$ cat src/rtl/ps2_pkg.sv
// PS/2 keyboard controller shared types and constants.
// Scancode prefixes, decoder states and the key-event record.
package ps2_pkg;

    typedef enum logic [2:0] {
        ST_IDLE    = 3'd0,
        ST_EXT     = 3'd1,
        ST_BRK     = 3'd2,
        ST_EXT_BRK = 3'd3,
        ST_PAUSE   = 3'd4
    } kbd_state_e;

    localparam logic [7:0] CODE_E0 = 8'hE0;
    localparam logic [7:0] CODE_F0 = 8'hF0;
    localparam logic [7:0] CODE_E1 = 8'hE1;
    localparam logic [7:0] CODE_FA = 8'hFA;
    localparam logic [7:0] CODE_AA = 8'hAA;
    localparam logic [7:0] CODE_EE = 8'hEE;
    localparam logic [7:0] CODE_FE = 8'hFE;
    localparam logic [7:0] CODE_ERR0 = 8'h00;
    localparam logic [7:0] CODE_ERR1 = 8'hFF;

    localparam logic [2:0] PAUSE_SKIP = 3'd7;

    typedef struct packed {
        logic [7:0] code;
        logic       ext;
        logic       brk;
    } kbd_event_t;

    function automatic kbd_event_t mk_event(
        input logic [7:0] code,
        input logic       ext,
        input logic       brk
    );
        kbd_event_t ev;
        ev.code = code;
        ev.ext  = ext;
        ev.brk  = brk;
        return ev;
    endfunction

    function automatic logic is_ack_code(input logic [7:0] c);
        return (c == CODE_FA) || (c == CODE_AA) ||
               (c == CODE_EE) || (c == CODE_FE);
    endfunction

    function automatic logic is_err_code(input logic [7:0] c);
        return (c == CODE_ERR0) || (c == CODE_ERR1);
    endfunction

endpackage

$ cat src/rtl/ps2_event_fifo.sv
// Show-ahead key-event FIFO with exact occupancy count.
// Head data reads as zero while the FIFO is empty.
module ps2_event_fifo
    import ps2_pkg::*;
#(
    parameter int DEPTH = 8
) (
    input  logic       clk32,
    input  logic       reset,
    input  logic       push,
    input  kbd_event_t wdata,
    input  logic       pop,
    output kbd_event_t rdata,
    output logic [4:0] count,
    output logic       full,
    output logic       empty
);

    localparam int AW = (DEPTH > 1) ? $clog2(DEPTH) : 1;

    kbd_event_t    mem [DEPTH];
    logic [AW-1:0] rd_ptr;
    logic [AW-1:0] wr_ptr;
    logic          do_push;
    logic          do_pop;

    assign empty   = (count == 5'd0);
    assign full    = (count == 5'(DEPTH));
    assign do_pop  = pop && !empty;
    assign do_push = push && (!full || do_pop);
    assign rdata   = empty ? '0 : mem[rd_ptr];

    // Pointers wrap naturally since DEPTH is a power of two.
    always_ff @(posedge clk32) begin
        if (reset) begin
            rd_ptr <= '0;
            wr_ptr <= '0;
            count  <= 5'd0;
        end else begin
            if (do_pop) begin
                rd_ptr <= rd_ptr + AW'(1);
            end
            if (do_push) begin
                wr_ptr <= wr_ptr + AW'(1);
            end
            unique case ({do_push, do_pop})
                2'b10:   count <= count + 5'd1;
                2'b01:   count <= count - 5'd1;
                default: count <= count;
            endcase
        end
    end

    // Storage array; contents only matter behind the pointers.
    always_ff @(posedge clk32) begin
        if (do_push) begin
            mem[wr_ptr] <= wdata;
        end
    end

endmodule

$ cat src/rtl/ps2_kbd_ctrl.sv
// PS/2 scancode set 2 decoder feeding a key-event FIFO.
// Tracks E0/F0/E1 prefixes, prefix timeout and sticky flags.
module ps2_kbd_ctrl
    import ps2_pkg::*;
#(
    parameter int FIFO_DEPTH     = 8,
    parameter int PREFIX_TIMEOUT = 32000
) (
    input  logic       clk32,
    input  logic       reset,
    input  logic       kbd_int,
    input  logic [7:0] kbd_code,
    input  logic       rd,
    input  logic       clr_flags,
    output logic       event_valid,
    output logic [7:0] event_code,
    output logic       event_ext,
    output logic       event_break,
    output logic [4:0] fifo_count,
    output logic       overflow,
    output logic       kbd_err
);

    localparam int TW = $clog2(PREFIX_TIMEOUT + 1);

    kbd_state_e    state;
    kbd_state_e    state_nxt;
    logic [2:0]    skip;
    logic [2:0]    skip_nxt;
    logic [TW-1:0] tmo;
    logic          tmo_hit;
    logic          push;
    kbd_event_t    push_ev;
    logic          err_hit;
    logic          fifo_full;
    logic          fifo_empty;
    logic          fifo_drop;
    kbd_event_t    head;

    // Abandon a partial sequence in the cycle the counter runs out.
    assign tmo_hit = !kbd_int && (state != ST_IDLE) &&
                     (tmo <= TW'(1));

    // Full FIFO can still accept a push when the head leaves.
    assign fifo_drop = push && fifo_full && !rd;

    // Next-state and event decode for each received byte.
    always_comb begin
        state_nxt = state;
        skip_nxt  = skip;
        push      = 1'b0;
        push_ev   = '0;
        err_hit   = 1'b0;
        if (kbd_int) begin
            if (is_err_code(kbd_code)) begin
                err_hit   = 1'b1;
                state_nxt = ST_IDLE;
                skip_nxt  = 3'd0;
            end else if (state == ST_PAUSE) begin
                skip_nxt = skip - 3'd1;
                if (skip <= 3'd1) begin
                    push      = 1'b1;
                    push_ev   = mk_event(CODE_E1, 1'b0, 1'b0);
                    state_nxt = ST_IDLE;
                    skip_nxt  = 3'd0;
                end
            end else if (kbd_code == CODE_E1) begin
                state_nxt = ST_PAUSE;
                skip_nxt  = PAUSE_SKIP;
            end else begin
                unique case (state)
                    ST_IDLE: begin
                        unique case (1'b1)
                            kbd_code == CODE_E0: state_nxt = ST_EXT;
                            kbd_code == CODE_F0: state_nxt = ST_BRK;
                            is_ack_code(kbd_code): state_nxt = ST_IDLE;
                            default: begin
                                push    = 1'b1;
                                push_ev = mk_event(kbd_code, 1'b0, 1'b0);
                            end
                        endcase
                    end
                    ST_EXT: begin
                        unique case (1'b1)
                            kbd_code == CODE_F0: state_nxt = ST_EXT_BRK;
                            kbd_code == CODE_E0: state_nxt = ST_EXT;
                            default: begin
                                push      = 1'b1;
                                push_ev   = mk_event(kbd_code, 1'b1, 1'b0);
                                state_nxt = ST_IDLE;
                            end
                        endcase
                    end
                    ST_BRK: begin
                        unique case (1'b1)
                            kbd_code == CODE_E0: state_nxt = ST_EXT_BRK;
                            kbd_code == CODE_F0: state_nxt = ST_BRK;
                            default: begin
                                push      = 1'b1;
                                push_ev   = mk_event(kbd_code, 1'b0, 1'b1);
                                state_nxt = ST_IDLE;
                            end
                        endcase
                    end
                    ST_EXT_BRK: begin
                        unique case (1'b1)
                            kbd_code == CODE_E0: state_nxt = ST_EXT_BRK;
                            kbd_code == CODE_F0: state_nxt = ST_EXT_BRK;
                            default: begin
                                push      = 1'b1;
                                push_ev   = mk_event(kbd_code, 1'b1, 1'b1);
                                state_nxt = ST_IDLE;
                            end
                        endcase
                    end
                    default: state_nxt = ST_IDLE;
                endcase
            end
        end else if (tmo_hit) begin
            state_nxt = ST_IDLE;
            skip_nxt  = 3'd0;
        end
    end

    // Decoder state, pause skip counter and prefix timeout.
    always_ff @(posedge clk32) begin
        if (reset) begin
            state <= ST_IDLE;
            skip  <= 3'd0;
            tmo   <= '0;
        end else begin
            state <= state_nxt;
            skip  <= skip_nxt;
            if (kbd_int) begin
                tmo <= TW'(PREFIX_TIMEOUT);
            end else if (tmo != '0) begin
                tmo <= tmo - TW'(1);
            end
        end
    end

    // Sticky flags; a new set wins over a clear in the same cycle.
    always_ff @(posedge clk32) begin
        if (reset) begin
            overflow <= 1'b0;
            kbd_err  <= 1'b0;
        end else begin
            if (fifo_drop) begin
                overflow <= 1'b1;
            end else if (clr_flags) begin
                overflow <= 1'b0;
            end
            if (err_hit) begin
                kbd_err <= 1'b1;
            end else if (clr_flags) begin
                kbd_err <= 1'b0;
            end
        end
    end

    ps2_event_fifo #(
        .DEPTH (FIFO_DEPTH)
    ) u_fifo (
        .clk32 (clk32),
        .reset (reset),
        .push  (push),
        .wdata (push_ev),
        .pop   (rd),
        .rdata (head),
        .count (fifo_count),
        .full  (fifo_full),
        .empty (fifo_empty)
    );

    assign event_valid = !fifo_empty;
    assign event_code  = head.code;
    assign event_ext   = head.ext;
    assign event_break = head.brk;

endmodule

$ cat config.mk
export PLATFORM = ihp-sg13g2
export DESIGN_NAME = ps2_kbd_ctrl
export DESIGN_NICKNAME = d
export VERILOG_FILES = /design/src/rtl/ps2_pkg.sv /design/src/rtl/ps2_event_fifo.sv /design/src/rtl/ps2_kbd_ctrl.sv
export SDC_FILE = /design/constraint.sdc
export NUM_CORES = 1
export LEC_CHECK = 0
export BUFFER_PORTS_ARGS = -buffer_cell sg13g2_buf_2
export CAP_MARGIN = 5
export CORE_UTILIZATION = 53
export CTS_BUF_LIST = sg13g2_buf_4
export CTS_CLUSTER_SIZE = 4
export DETAILED_ROUTE_END_ITERATION = 8
export PLACE_DENSITY = 0.83
export RECOVER_POWER = 50
export SLEW_MARGIN = 5
export SYNTH_ARGS = -nofsm -noshare
export SYNTH_HDL_FRONTEND = slang
export SYNTH_SLANG_ARGS = --single-unit
$ cat constraint.sdc
create_clock -name clk32 -period 1.7 [get_ports clk32]
set_clock_uncertainty 0.2 [all_clocks]
set_input_delay 0.51 -clock clk32 [delete_from_list [all_inputs] [get_ports clk32]]
set_output_delay 0.51 -clock clk32 [all_outputs]
set_load 0.01 [all_outputs]
After elaboration in Yosys (flattened, before gate mapping). Memories as Yosys holds them, arrays and structs flattened. A register that Yosys moved wholly into a read port is not among the register bits. Index checks and enable logic that the tools add are counted.

Logic and storage cells: 114. Flip-flop bits (word level): 34. Memories kept: 1. RAM bits: 80.

Memory list: u_fifo.mem (depth 8, bits a word 10, rd ports 1, clocked after memory_dff 1, wr ports 1, line ps2_event_fifo.sv:21) `kbd_event_t mem [DEPTH];`.

Reduce and logical (&&, ||, !) cells: 31. Multiplexer cells: 47. $lt $le $gt $ge: 2. Eq/ne operators: 18. Add/subtract/negate cells: 6.

Operators with widths (number): $mux 10 (10); $eq 8x8->1 const B (8); $pmux 10 s4 (1); $mux 3 (13); $mux 15 (2); $le 15x1->1 const B (1); $reduce_bool 15->1 (1); $sub 15x1->15 const B (1); $mux 1 (14); $pmux 3 s4 (1); $pmux 5 s2 (1); $reduce_bool 2->1 (5); $pmux 3 s3 (1); $logic_not 8->1 (1); $ne 8x8->1 const B (1); $pmux 2 s2 (2); $add 3x1->3 const B (2); $eq 3x2->1 const B (2); $logic_and 1x1->1 (6); $reduce_or 3->1 (2); $add 5x1->5 const B (1); $eq 5x4->1 const B (1); $logic_not 5->1 (1); $logic_or 1x1->1 (5); other kinds (17) (21).

Depth between registers and ports, before layout. Gate-level depths: netlist (run 1).

Word-level depth: 14. Mapped depth: 9. Depth with buffers taken out: 6.

By module. Synthesis (run 1) repeated with hierarchy kept, for this count alone.

Cell total of the unflattened synthesis: 517. Area total of the unflattened synthesis: 10940.7 sq um.

By module, submodules not included: ps2_event_fifo (cells each 331, area each 8222.8 sq um, instances 1); ps2_kbd_ctrl (cells each 186, area each 2717.9 sq um, instances 1).

Worst setup path after synthesis (run 1). OpenSTA, ideal clock, no wires.

Path kind: input port to flip-flop. Start point: input kbd_code[0]. End point: memory u_fifo.mem[0][2] (netlist name). Data required time: 1.377 ns. Path buffers: 4. Data arrival time: 1.538 ns. Stages: 9. Setup slack: -0.161 ns. Path through: buf_8 and4_1 a221oi_1 buf_2 nand4_1 buf_4 nor4_2 buf_4 mux2_1.

Cells in the longest elaborated chain, start to end: 14. Elaborated cells between the ends (all ways): 34. Classes of those cells: eq/ne (8); mux (18); reduce/logical (8).

RTL lines: start, declared (line ps2_kbd_ctrl.sv:12) `input logic [7:0] kbd_code,`; $eq 8x8->1 (line ps2_pkg.sv:44) `return (c == CODE_FA) || (c == CODE_AA) ||`; $logic_or 1x1->1 (2 in a row) (line ps2_pkg.sv:44); $logic_or 1x1->1 (line ps2_pkg.sv:45) `(c == CODE_EE) || (c == CODE_FE);`; $reduce_or 3->1 (no line); $mux 1 (line ps2_kbd_ctrl.sv:73) `unique case (1'b1)`; $pmux 1 s2 (line ps2_kbd_ctrl.sv:71) `unique case (state)`; $mux 1 (line ps2_kbd_ctrl.sv:67) `end else if (kbd_code == CODE_E1) begin`; $mux 1 (line ps2_kbd_ctrl.sv:59) `end else if (state == ST_PAUSE) begin`; $mux 1 (line ps2_kbd_ctrl.sv:55) `if (is_err_code(kbd_code)) begin`; $mux 1 (line ps2_kbd_ctrl.sv:54) `if (kbd_int) begin`; $logic_and 1x1->1 (line ps2_event_fifo.sv:30) `assign do_push = push && (!full || do_pop);`; $mux 1 (line ps2_event_fifo.sv:56) `if (do_push) begin`; $mux 1 (not written as such) (line ps2_event_fifo.sv:57) `mem[wr_ptr] <= wdata;`; end, declared (line ps2_event_fifo.sv:21).

Several ways; a longest one is shown, not always the timed one.

==> results of run 1 <==
state kept, by name (all words and copies together), names as in the netlist, named ones only:
signal and flops:
u_fifo.mem 80, skip 3, tmo 15, u_fifo.count 5
state 3, u_fifo.wr_ptr 3, u_fifo.rd_ptr 3, kbd_err 1
overflow 1
per-layer routing:
| layer | GRT usage, % | share of wire (%) |
|---|---|---|
| Metal2 | 23.5 | 57 |
| Metal4 | 0.424 | 4.4 |
| Metal3 | 11.9 | 38 |
| Metal5 | 0 | 0 |
cell type report:
class,count,share of cell area (%)
Clock buffer,49,5.20
Multi-Input combinational cell,346,34.9
Inverter,17,0.717
Tie cell,117,6.21
Timing Repair Buffer,129,10.6
Clock inverter,11,0.438
Sequential cell,117,42.0
report_power, final:
| part | internal (mW) | switching (mW) | total, mW |
|---|---|---|---|
| clock | 1.07 | 0.778 | 1.85 |
| sequential | 4.16 | 0.139 | 4.29 |
| combinational | 0.474 | 0.406 | 0.880 |
cell usage in the layout, fill, tap and decap left out, types with 11 or more instances in the layout:
cell / count
tiehi: 117
dfrbpq_1: 114
mux2_1: 86
buf_1: 66
buf_4: 55
buf_2: 35
nor2_1: 31
inv_1: 27
a21oi_1: 26
nand2_1: 22
nand2b_1: 22
mux4_1: 20
buf_8: 20
o21ai_1: 17
nand3_1: 11
critical path: cells and delay by family, from the launching register on:
kind | cells | cell delay, ns
AND/OR/NAND/NOR | 1 | 0.07
flip-flops | 1 | 0.27
multiplexers | 1 | 0.23
buffers and inverters | 2 | 0.22
AO/OA/AOI/OAI | 1 | 0.08
worst paths after layout:
path	from	end	slack (ns)
worst max-delay path	flip-flop	event_code[4]	-0.25
worst min-delay path	reset	kbd_err	0.08
worst max register to register	u_fifo.count[1]	u_fifo.mem[5][2]	-0.08
worst min register to register	tmo[3]	tmo[3]	0.11
kinds of logic (layout without fill, tap and decap cells):
kind of cell	Yosys count	after routing
and+or+nand+nor	167	167
AOI/OAI and AO/OA	61	61
buffers and inverters	54	206
other	1	117
muxes	106	106
DFF	117	117
xor gates and xnor gates	12	12
stage by stage:
stage,utilization [%],hold slack [ns],instances,area [um^2],worst slack (ns)
6_report,68.3,0.0837,786,13700,-0.247
5_1_grt,68.3,0.0602,786,13700,-0.346
4_1_cts,67.0,0.0740,783,13400,-0.234
3_5_place_dp,62.8,0.104,721,12600,-0.329
3_3_place_gp,62.8,0.0957,721,12600,-0.317
2_1_floorplan,-,0.0833,634,11900,-0.142
repair_timing:
| action | in CTS | in global routing |
|---|---|---|
| resized for setup | 14 | 39 |
| pin swaps | 2 | 7 |
| setup endpoints to repair | 11 | 92 |
| setup buffers | 2 | 4 |
==> impl_metrics.py, run 1 <==
metrics = {
    "sta": {
        "finalCriticalPeriod_ns": 1.95,
        "rsz0062_at_grt": "true",
        "finalSetupViolations": 59,
        "drv_slew": 0,
        "final.period_utilization_pct": 115,
        "slew_headroom_pct": 85.2,
        "max_clock_freq_mhz": 514,
        "setup_tns_ns": -3.18,
        "worst_pin_slew_ns": 0.372,
        "fanout_violations": 1,
        "finalHoldViolations": 0,
        "setup_ws_ns": -0.247,
    },
    "final_layout": {
        "fillers": 864,
        "antenna_cells": 0,
        "multi_input_area_um2": 4770,
        "seq_area_um2": 5740,
        "drive_above_1_share_pct": 18.4,
        "fin_nets": 790,
        "syn_to_final_growth_pct": 25.0,
    },
    "pwr": {
        "total_power_mw": 7.02,
        "vdd_ir_drop_max_uv": 6490,
        "p_per_area_nw_per_um2": 513,
        "p_leak_nw": 496,
    },
    "worst_setup_path": {
        "required_ns": 0.99,
        "crit_path_max_incr_delay_ns": 0.27,
        "critPathSlowestCell": "dfrbpq_2",
        "setup.worst_path.class": "reg2out",
        "critPathLaunchType": "flip-flop",
        "crit_chain": "buf_16, mux4_1, nand2_1, a21oi_2, buf_2",
        "worstSetupEndpointType": "primary output",
        "arrival_ns": 1.24,
        "reg2regPathDepth": 10,
        "critPathMaxFanout": 8,
    },
    "routing": {
        "wl_metal3_um": 7740,
        "drt-pass1-iter-count": 5,
        "viasPerCell": 5.92,
        "vias": 4651,
        "wl_metal4_um": 904,
        "wl_metal2_um": 11700,
        "ant_nets": 0,
        "drc": 0,
        "routed_wire_length_per_instance_um": 25.9,
        "drt-total-wl_um": 20300,
        "detail_route.iter0.violations": 404,
    },
    "grt": {
        "grt_pass1_wl_um": 31500,
        "gr-total-overflow": 0,
        "grt_max_degree": 17,
        "first_global_vias": 4767,
        "grt_antenna_before_repair": 0,
        "grt_usage_pct": 8.63,
    },
    "yosys": {
        "synth_simple_gate_area_share_pct": 14.7,
        "post-synth-top-count-cell": "dfrbpq_1",
        "synth_area_leaders": "dfrbpq_1 52%, mux2_1 14%, mux4_1 7.0%, a21oi_1 2.9%, nor2_1 2.1%",
        "yosysWarnings": 1,
        "synth_cell_types": 36,
        "synthesis.area_um2": 10900,
        "synth_seq_cells": 117,
        "ys_seq_area_share_pct": 52.4,
        "yosys-top-cells-count": "117 x dfrbpq_1, 86 x mux2_1, 35 x a21oi_1",
        "syn_inst": 518,
        "synth-compound-area-share_pct": 5.41,
        "avgSynthCellArea_um2": 21.1,
        "synth_comb_area_leader": "multiplexers",
        "synth_top_cell_area_share_pct": 52.4,
        "yosysTopAreaCell": "dfrbpq_1",
        "synthMuxAreaShare_pct": 21.2,
        "yosys.area_share.xor_xnor_pct": 1.59,
        "synth_ff_type": "dfrbpq_1",
    },
    "flow_run": {
        "cap_viol_max_count": 0,
    },
    "clock_network": {
        "clk_pin_slew_worst_paths_ns": 0.04,
        "ctsHoldBuffers": 0,
        "cts_tree": "built",
        "cts_buffers": 49,
        "clk_path_buf_depth": 3,
        "htreeDepth": 5,
        "clk_latency_ns": 0.38,
        "cts_root_buf": "buf_4",
        "cts.sinks": 117,
    },
    "run_status": {
        "status": "complete, but fails checks",
        "failed_checks": "max-fanout violations, negative setup slack",
    },
    "floorplanning": {
        "ios": 31,
        "nWellTaps": 0,
        "core-area_um2": 20000,
        "rows": 37,
        "die_height_um": 179,
        "start_util_pct": 54.7,
        "fp.dieW_um": 179,
        "die_area_um2": 31900,
    },
    "placed_design": {
        "place_congestion": 0.471,
        "port_buffers": 30,
        "dp_hpwl_um": 14700,
    },
    "worst_hold_path": {
        "hold_path_class": "in2reg",
        "hold_path_depth": 2,
    },
}
Note: power is estimated with default switching activity, not from simulation.
==> run 2, diff against run 1 <==
--- a/config.mk
+++ b/config.mk
@@ -7,11 +7,12 @@
 export LEC_CHECK = 0
 export BUFFER_PORTS_ARGS = -buffer_cell sg13g2_buf_2
 export CAP_MARGIN = 5
+export CORE_ASPECT_RATIO = 1.25
 export CORE_UTILIZATION = 53
 export CTS_BUF_LIST = sg13g2_buf_4
 export CTS_CLUSTER_SIZE = 4
 export DETAILED_ROUTE_END_ITERATION = 8
-export PLACE_DENSITY = 0.83
+export PLACE_DENSITY_LB_ADDON = 0.05
 export RECOVER_POWER = 50
 export SLEW_MARGIN = 5
 export SYNTH_ARGS = -nofsm -noshare
==> run 2 against run 1 <==
  * The flow still finishes with violations (max-fanout violations, negative setup slack)
  * Design area up 2.0%
  * Die area up 0.19%
  * Critical path depth up 1
  * Critical path type unchanged
  * Worst hold slack better by 0.032 ns
==> impl_metrics.py, run 2 (same netlist as run 1, synthesis figures left out) <==
metrics = {
    "sta": {
        "finalCriticalPeriod_ns": 1.94,
        "worst_pin_slew_ns": 0.415,
        "final.period_utilization_pct": 114,
        "drv_slew": 0,
        "setup_tns_ns": -3.76,
        "setup_ws_ns": -0.243,
        "slew_headroom_pct": 83.4,
        "fin_hold_ws_ns": 0.116,
        "finalHoldViolations": 0,
        "fanout_violations": 1,
        "finalSetupViolations": 58,
        "rsz0062_at_grt": "true",
        "max_clock_freq_mhz": 515,
    },
    "final_layout": {
        "seq_area_um2": 5740,
        "reg_top3": "u_fifo.mem (80), tmo (15), u_fifo.count (5)",
        "finish.utilization_pct": 68.6,
        "top_register": "u_fifo.mem",
        "largest_reg_flops": 80,
        "final_cell_mix": "117 x tiehi, 113 x dfrbpq_1, 86 x mux2_1",
        "syn_to_final_growth_pct": 27.5,
        "antenna_cells": 0,
        "drive_above_1_share_pct": 17.5,
        "final_common_cell": "tiehi",
        "multi_input_area_um2": 4740,
        "fillers": 945,
        "fin_nets": 808,
    },
    "grt": {
        "grt_max_degree": 17,
        "grt_pass1_wl_um": 30800,
        "first_global_vias": 4787,
        "grt_antenna_before_repair": 0,
        "grt_usage_pct": 8.49,
        "gr-total-overflow": 0,
    },
    "pwr": {
        "pwr-share-clk_pct": 26.4,
        "sequentialPowerShare_pct": 60.7,
        "pwr-share-comb_pct": 13.0,
        "total_power_mw": 7.06,
        "p_per_area_nw_per_um2": 506,
        "intPower_mw": 5.74,
        "sw_frac_of_total_pct": 18.7,
        "vdd_ir_drop_max_uv": 10700,
        "power_switching_mw": 1.32,
        "p_leak_nw": 492,
    },
    "clock_network": {
        "clk_path_buf_depth": 3,
        "cts.sinks": 117,
        "cts_root_buf": "buf_4",
        "cts_tree": "built",
        "clk_pin_slew_worst_paths_ns": 0.04,
        "clk_latency_ns": 0.38,
        "ctsHoldBuffers": 0,
        "cts_buffers": 49,
        "htreeDepth": 5,
    },
    "floorplanning": {
        "die_area_um2": 32000,
        "start_util_pct": 53.8,
        "ios": 31,
        "die_height_um": 196,
        "fp.dieW_um": 163,
        "nWellTaps": 0,
        "core-area_um2": 20300,
        "rows": 42,
    },
    "routing": {
        "wl_metal2_um": 11100,
        "ant_nets": 0,
        "routed_wire_length_per_instance_um": 24.5,
        "drt-pass1-iter-count": 4,
        "drc": 0,
        "viasPerCell": 5.74,
        "drt-total-wl_um": 19700,
        "wl_metal4_um": 758,
        "wl_metal3_um": 7850,
        "detail_route.iter0.violations": 295,
        "vias": 4617,
    },
    "placed_design": {
        "post-place-ws_ns": -0.385,
        "place_congestion": 0.492,
        "dp_hpwl_um": 14400,
        "port_buffers": 30,
    },
    "worst_hold_path": {
        "hp-start": "tmo[7]",
        "hold_path_end": "tmo[7]",
        "hold_path_class": "reg2reg",
        "hold_path_depth": 2,
    },
    "run_status": {
        "status": "complete, but fails checks",
        "failed_checks": "max-fanout violations, negative setup slack",
    },
    "worst_setup_path": {
        "rr_endpoint": "u_fifo.mem[5][5]",
        "setup.worst_path.class": "reg2out",
        "critPathMaxFanout": 7,
        "required_ns": 0.99,
        "arrival_ns": 1.23,
        "critPathLaunchType": "flip-flop",
        "worstSetupEndpointType": "primary output",
        "rrSetupSlack_ns": 0.02,
        "r2r-start": "state[1]",
        "reg2regPathDepth": 8,
    },
    "flow_run": {
        "cap_viol_max_count": 0,
    },
}
-- run 2: what timing repair did --
item	in CTS	in global routing
pin swaps	4	17
gates resized for setup	21	24
endpoints found under the setup margin	11	87
setup buffers	2	13
-- run 2: per-stage QoR --
stage	area, um^2	std cells
2_1_floorplan	11900	634
3_5_place_dp	12800	729
5_1_grt	13900	804
6_report	13900	804
4_1_cts	13700	791
3_3_place_gp	12800	729
-- run 2: worst max-delay path by stage --
stage | endpoint | slack, ns | cells past startpoint
after floorplan | u_fifo.mem[0][2] | -0.14 | 9
after global placement | u_fifo.mem[6][7] | -0.38 | 10
after detailed placement | u_fifo.mem[2][5] | -0.39 | 10
after CTS | event_code[7] | -0.27 | 6
after global routing | event_code[1] | -0.35 | 6
final | event_code[4] | -0.24 | 6
-- run 2: power by group through the flow --
stage          registers (mW)  logic [mW]  clock network (mW)
2_1_floorplan            4.27       0.598                   0
3_3_place_gp             4.31       0.810                   0
3_5_place_dp             4.32       0.826                   0
4_1_cts                  4.28       0.885                1.88
5_1_grt                  4.30        1.00                2.04
6_report                 4.28       0.916                1.86
-- run 2: critical path, cell delays in order (launching register included) --
cell	delay (ns)
dfrbpq_1	0.19
buf_8	0.11
buf_8	0.11
mux4_1	0.24
nand2b_1	0.05
a21oi_1	0.06
buf_2	0.09
-- run 2: per-layer routing --
metal | part of all wire, % | track usage, %
Metal5 | 0 | 0
Metal4 | 3.8 | 0.291
Metal3 | 40 | 12.4
Metal2 | 56 | 22.2
-- run 2: layout make-up --
cell class | count | area share [%]
Inverter | 17 | 0.767
Multi-Input combinational cell | 346 | 34.0
Sequential cell | 117 | 41.1
Clock buffer | 49 | 5.10
Timing Repair Buffer | 147 | 12.5
Clock inverter | 11 | 0.429
Tie cell | 117 | 6.09
==> run 3, diff against run 2 <==
--- a/config.mk
+++ b/config.mk
@@ -5,6 +5,7 @@
 export SDC_FILE = /design/constraint.sdc
 export NUM_CORES = 1
 export LEC_CHECK = 0
+export ABC_AREA = 1
 export BUFFER_PORTS_ARGS = -buffer_cell sg13g2_buf_2
 export CAP_MARGIN = 5
 export CORE_ASPECT_RATIO = 1.25
==> run 3 against run 2 <==
  * The run still ends with max-fanout violations, negative setup slack unresolved
  * Wire length increased by 20%
  * Total power increased by 21%
  * Largest cell class unchanged
  * Non-clock buffer count increased by 97
  * Register-to-register slack got worse by 0.12 ns
  * Design area increased by 16%
  * Worst hold slack got worse by 0.023 ns
  * Synthesized cell count increased by 41%
  * Sequential share of layout area decreased by 5.5 points
  * Largest power group unchanged
==> impl_metrics.py, run 3 <==
metrics = {
    "final_layout": {
        "final_common_cell": "buf_1",
        "multi_input_area_um2": 4890,
        "largest_reg_flops": 80,
        "top_register": "u_fifo.mem",
        "fillers": 808,
        "fin_nets": 1113,
        "seq_area_um2": 5740,
        "drive_above_1_share_pct": 30.7,
        "antenna_cells": 0,
        "reg_top3": "u_fifo.mem (80), tmo (15), u_fifo.count (5)",
        "final_cell_mix": "133 x buf_1, 117 x tiehi, 111 x dfrbpq_1",
        "syn_to_final_growth_pct": 46.6,
    },
    "yosys": {
        "synth_cell_types": 31,
        "avgSynthCellArea_um2": 15.1,
        "ys_seq_area_share_pct": 52.1,
        "post-synth-top-count-cell": "dfrbpq_1",
        "synth_seq_cells": 117,
        "synthesis.area_um2": 11000,
        "yosys-top-cells-count": "117 x dfrbpq_1, 108 x a21oi_1, 98 x inv_1",
        "syn_inst": 729,
        "yosysWarnings": 1,
        "synth_ff_type": "dfrbpq_1",
        "synth_area_leaders": "dfrbpq_1 52%, a21oi_1 8.9%, nand2_1 6.2%, o21ai_1 5.7%, inv_1 4.9%",
        "yosysTopAreaCell": "dfrbpq_1",
        "synth_top_cell_area_share_pct": 52.1,
    },
    "worst_setup_path": {
        "required_ns": 0.99,
        "rr_endpoint": "tmo[7]",
        "crit_chain": "buf_8, buf_1, nand2_1, o21ai_1, a21oi_1, a221oi_1, buf_2",
        "crit_path_max_incr_delay_ns": 0.24,
        "r2r-start": "tmo[4]",
        "critPathMaxFanout": 8,
        "critPathSlowestCell": "dfrbpq_2",
        "setup.worst_path.class": "reg2out",
        "worstSetupEndpointType": "primary output",
        "rrSetupSlack_ns": -0.10,
        "critPathLaunchType": "flip-flop",
        "arrival_ns": 1.36,
        "reg2regPathDepth": 20,
    },
    "sta": {
        "final.period_utilization_pct": 121,
        "drv_slew": 0,
        "worst_pin_slew_ns": 0.261,
        "max_clock_freq_mhz": 484,
        "finalCriticalPeriod_ns": 2.07,
        "fanout_violations": 1,
        "rsz0062_at_grt": "true",
        "slew_headroom_pct": 89.6,
        "setup_tns_ns": -14.36,
        "setup_ws_ns": -0.365,
        "finalSetupViolations": 104,
        "fin_hold_ws_ns": 0.0930,
        "finalHoldViolations": 0,
    },
    "clock_network": {
        "cts_buffers": 49,
        "cts_tree": "built",
        "htreeDepth": 5,
        "clk_pin_slew_worst_paths_ns": 0.03,
        "ctsHoldBuffers": 0,
        "cts.sinks": 117,
        "clk_latency_ns": 0.38,
        "cts_root_buf": "buf_4",
        "clk_path_buf_depth": 3,
    },
    "floorplanning": {
        "ios": 31,
        "die_area_um2": 32100,
        "fp.dieW_um": 164,
        "start_util_pct": 54.0,
        "nWellTaps": 0,
        "die_height_um": 196,
        "rows": 42,
        "core-area_um2": 20300,
    },
    "pwr": {
        "p_leak_nw": 401,
        "p_per_area_nw_per_um2": 531,
        "total_power_mw": 8.56,
        "vdd_ir_drop_max_uv": 6670,
    },
    "run_status": {
        "failed_checks": "max-fanout violations, negative setup slack",
        "status": "complete, but fails checks",
    },
    "worst_hold_path": {
        "hold_path_class": "reg2reg",
        "hold_path_end": "u_fifo.mem[4][0]",
        "hold_path_depth": 2,
        "hp-start": "u_fifo.mem[4][0]",
    },
    "routing": {
        "vias": 6011,
        "wl_metal4_um": 1260,
        "drt-pass1-iter-count": 5,
        "viasPerCell": 5.42,
        "detail_route.iter0.violations": 422,
        "wl_metal2_um": 13800,
        "top_layer": "Metal4",
        "wl_metal3_um": 8500,
        "drc": 0,
        "ant_nets": 0,
        "routed_wire_length_per_instance_um": 21.3,
        "drt-total-wl_um": 23600,
    },
    "grt": {
        "gr-total-overflow": 0,
        "first_global_vias": 5936,
        "grt_usage_pct": 9.89,
        "grt_pass1_wl_um": 37100,
        "grt_antenna_before_repair": 0,
        "grt_max_degree": 17,
    },
    "flow_run": {
        "cap_viol_max_count": 0,
    },
    "placed_design": {
        "dp_hpwl_um": 16200,
        "place_congestion": 0.462,
        "port_buffers": 30,
    },
}
==> run 3: changes by cell type after synthesis, moves of 20 or more <==
| cell | change |
|---|---|
| a21oi_1 | +73 |
| inv_1 | +81 |
| mux2_1 | -69 |
| mux4_1 | -20 |
| nand2_1 | +67 |
| nor2_1 | +36 |
| o21ai_1 | +52 |
==> run 3: cell families (layout without fill, tap and decap cells) <==
group / after synthesis / count (layout) / synth area share (%)
XOR/XNOR: 4 / 4 / 0.528
flip-flops: 117 / 117 / 52.1
AO/OA/AOI/OAI: 198 / 198 / 17.0
buffers and inverters: 143 / 407 / 8.52
multiplexers: 17 / 17 / 2.81
AND/OR/NAND/NOR: 249 / 249 / 18.9
other: 1 / 117 / 0.0660
==> run 3: critical path: cells and delay by family, from the launching register on <==
family | cells | cell delay, ns
compound gates | 3 | 0.35
buf+inv | 3 | 0.34
flops | 1 | 0.24
simple gates | 1 | 0.05
==> run 3: timing repair <==
item,4_1_cts,5_1_grt
resized for setup,94,114
setup endpoints to repair,95,113
setup buffers,40,31
pin swaps,26,54
==> run 3: worst max-delay path by stage <==
stage	startpoint	endpoint	slack, ns	cells past startpoint
detailed placement	kbd_code[7]	u_fifo.count[4]	-0.51	22
floorplan	kbd_code[6]	u_fifo.mem[7][4]	-0.32	14
finish	flip-flop	event_ext	-0.37	7
CTS	flip-flop	event_code[5]	-0.38	8
global placement	kbd_code[3]	u_fifo.count[3]	-0.43	18
global route	flip-flop	event_code[2]	-0.50	7
==> run 3: per-layer routing <==
metal | vias to the layer above | GRT usage, %
Metal3 | 185 | 13.4
Metal1 | 3131 | -
Metal2 | 2695 | 26.9
Metal4 | 0 | 0.664
Metal5 | - | 0
==> run 3: stage by stage <==
stage	std cells	util, %	setup slack (ns)	instance area (um^2)
6_report	1109	79.2	-0.365	16100
5_1_grt	1109	79.2	-0.499	16100
4_1_cts	1094	75.5	-0.382	15400
3_5_place_dp	995	66.9	-0.506	13600
3_3_place_gp	993	66.9	-0.432	13600
2_1_floorplan	845	-	-0.320	12000
==> run 3: report_power, final <==
group	internal (mW)	switching, mW
Sequential	4.38	0.181
Clock	1.07	0.794
Combinational	0.987	1.15
==> run 3: cell type report <==
class,count,area share (%)
Inverter,103,3.74
Clock buffer,49,4.41
Sequential cell,117,35.6
Tie cell,117,5.27
Clock inverter,11,0.371
Timing Repair Buffer,244,20.2
Multi-Input combinational cell,468,30.3
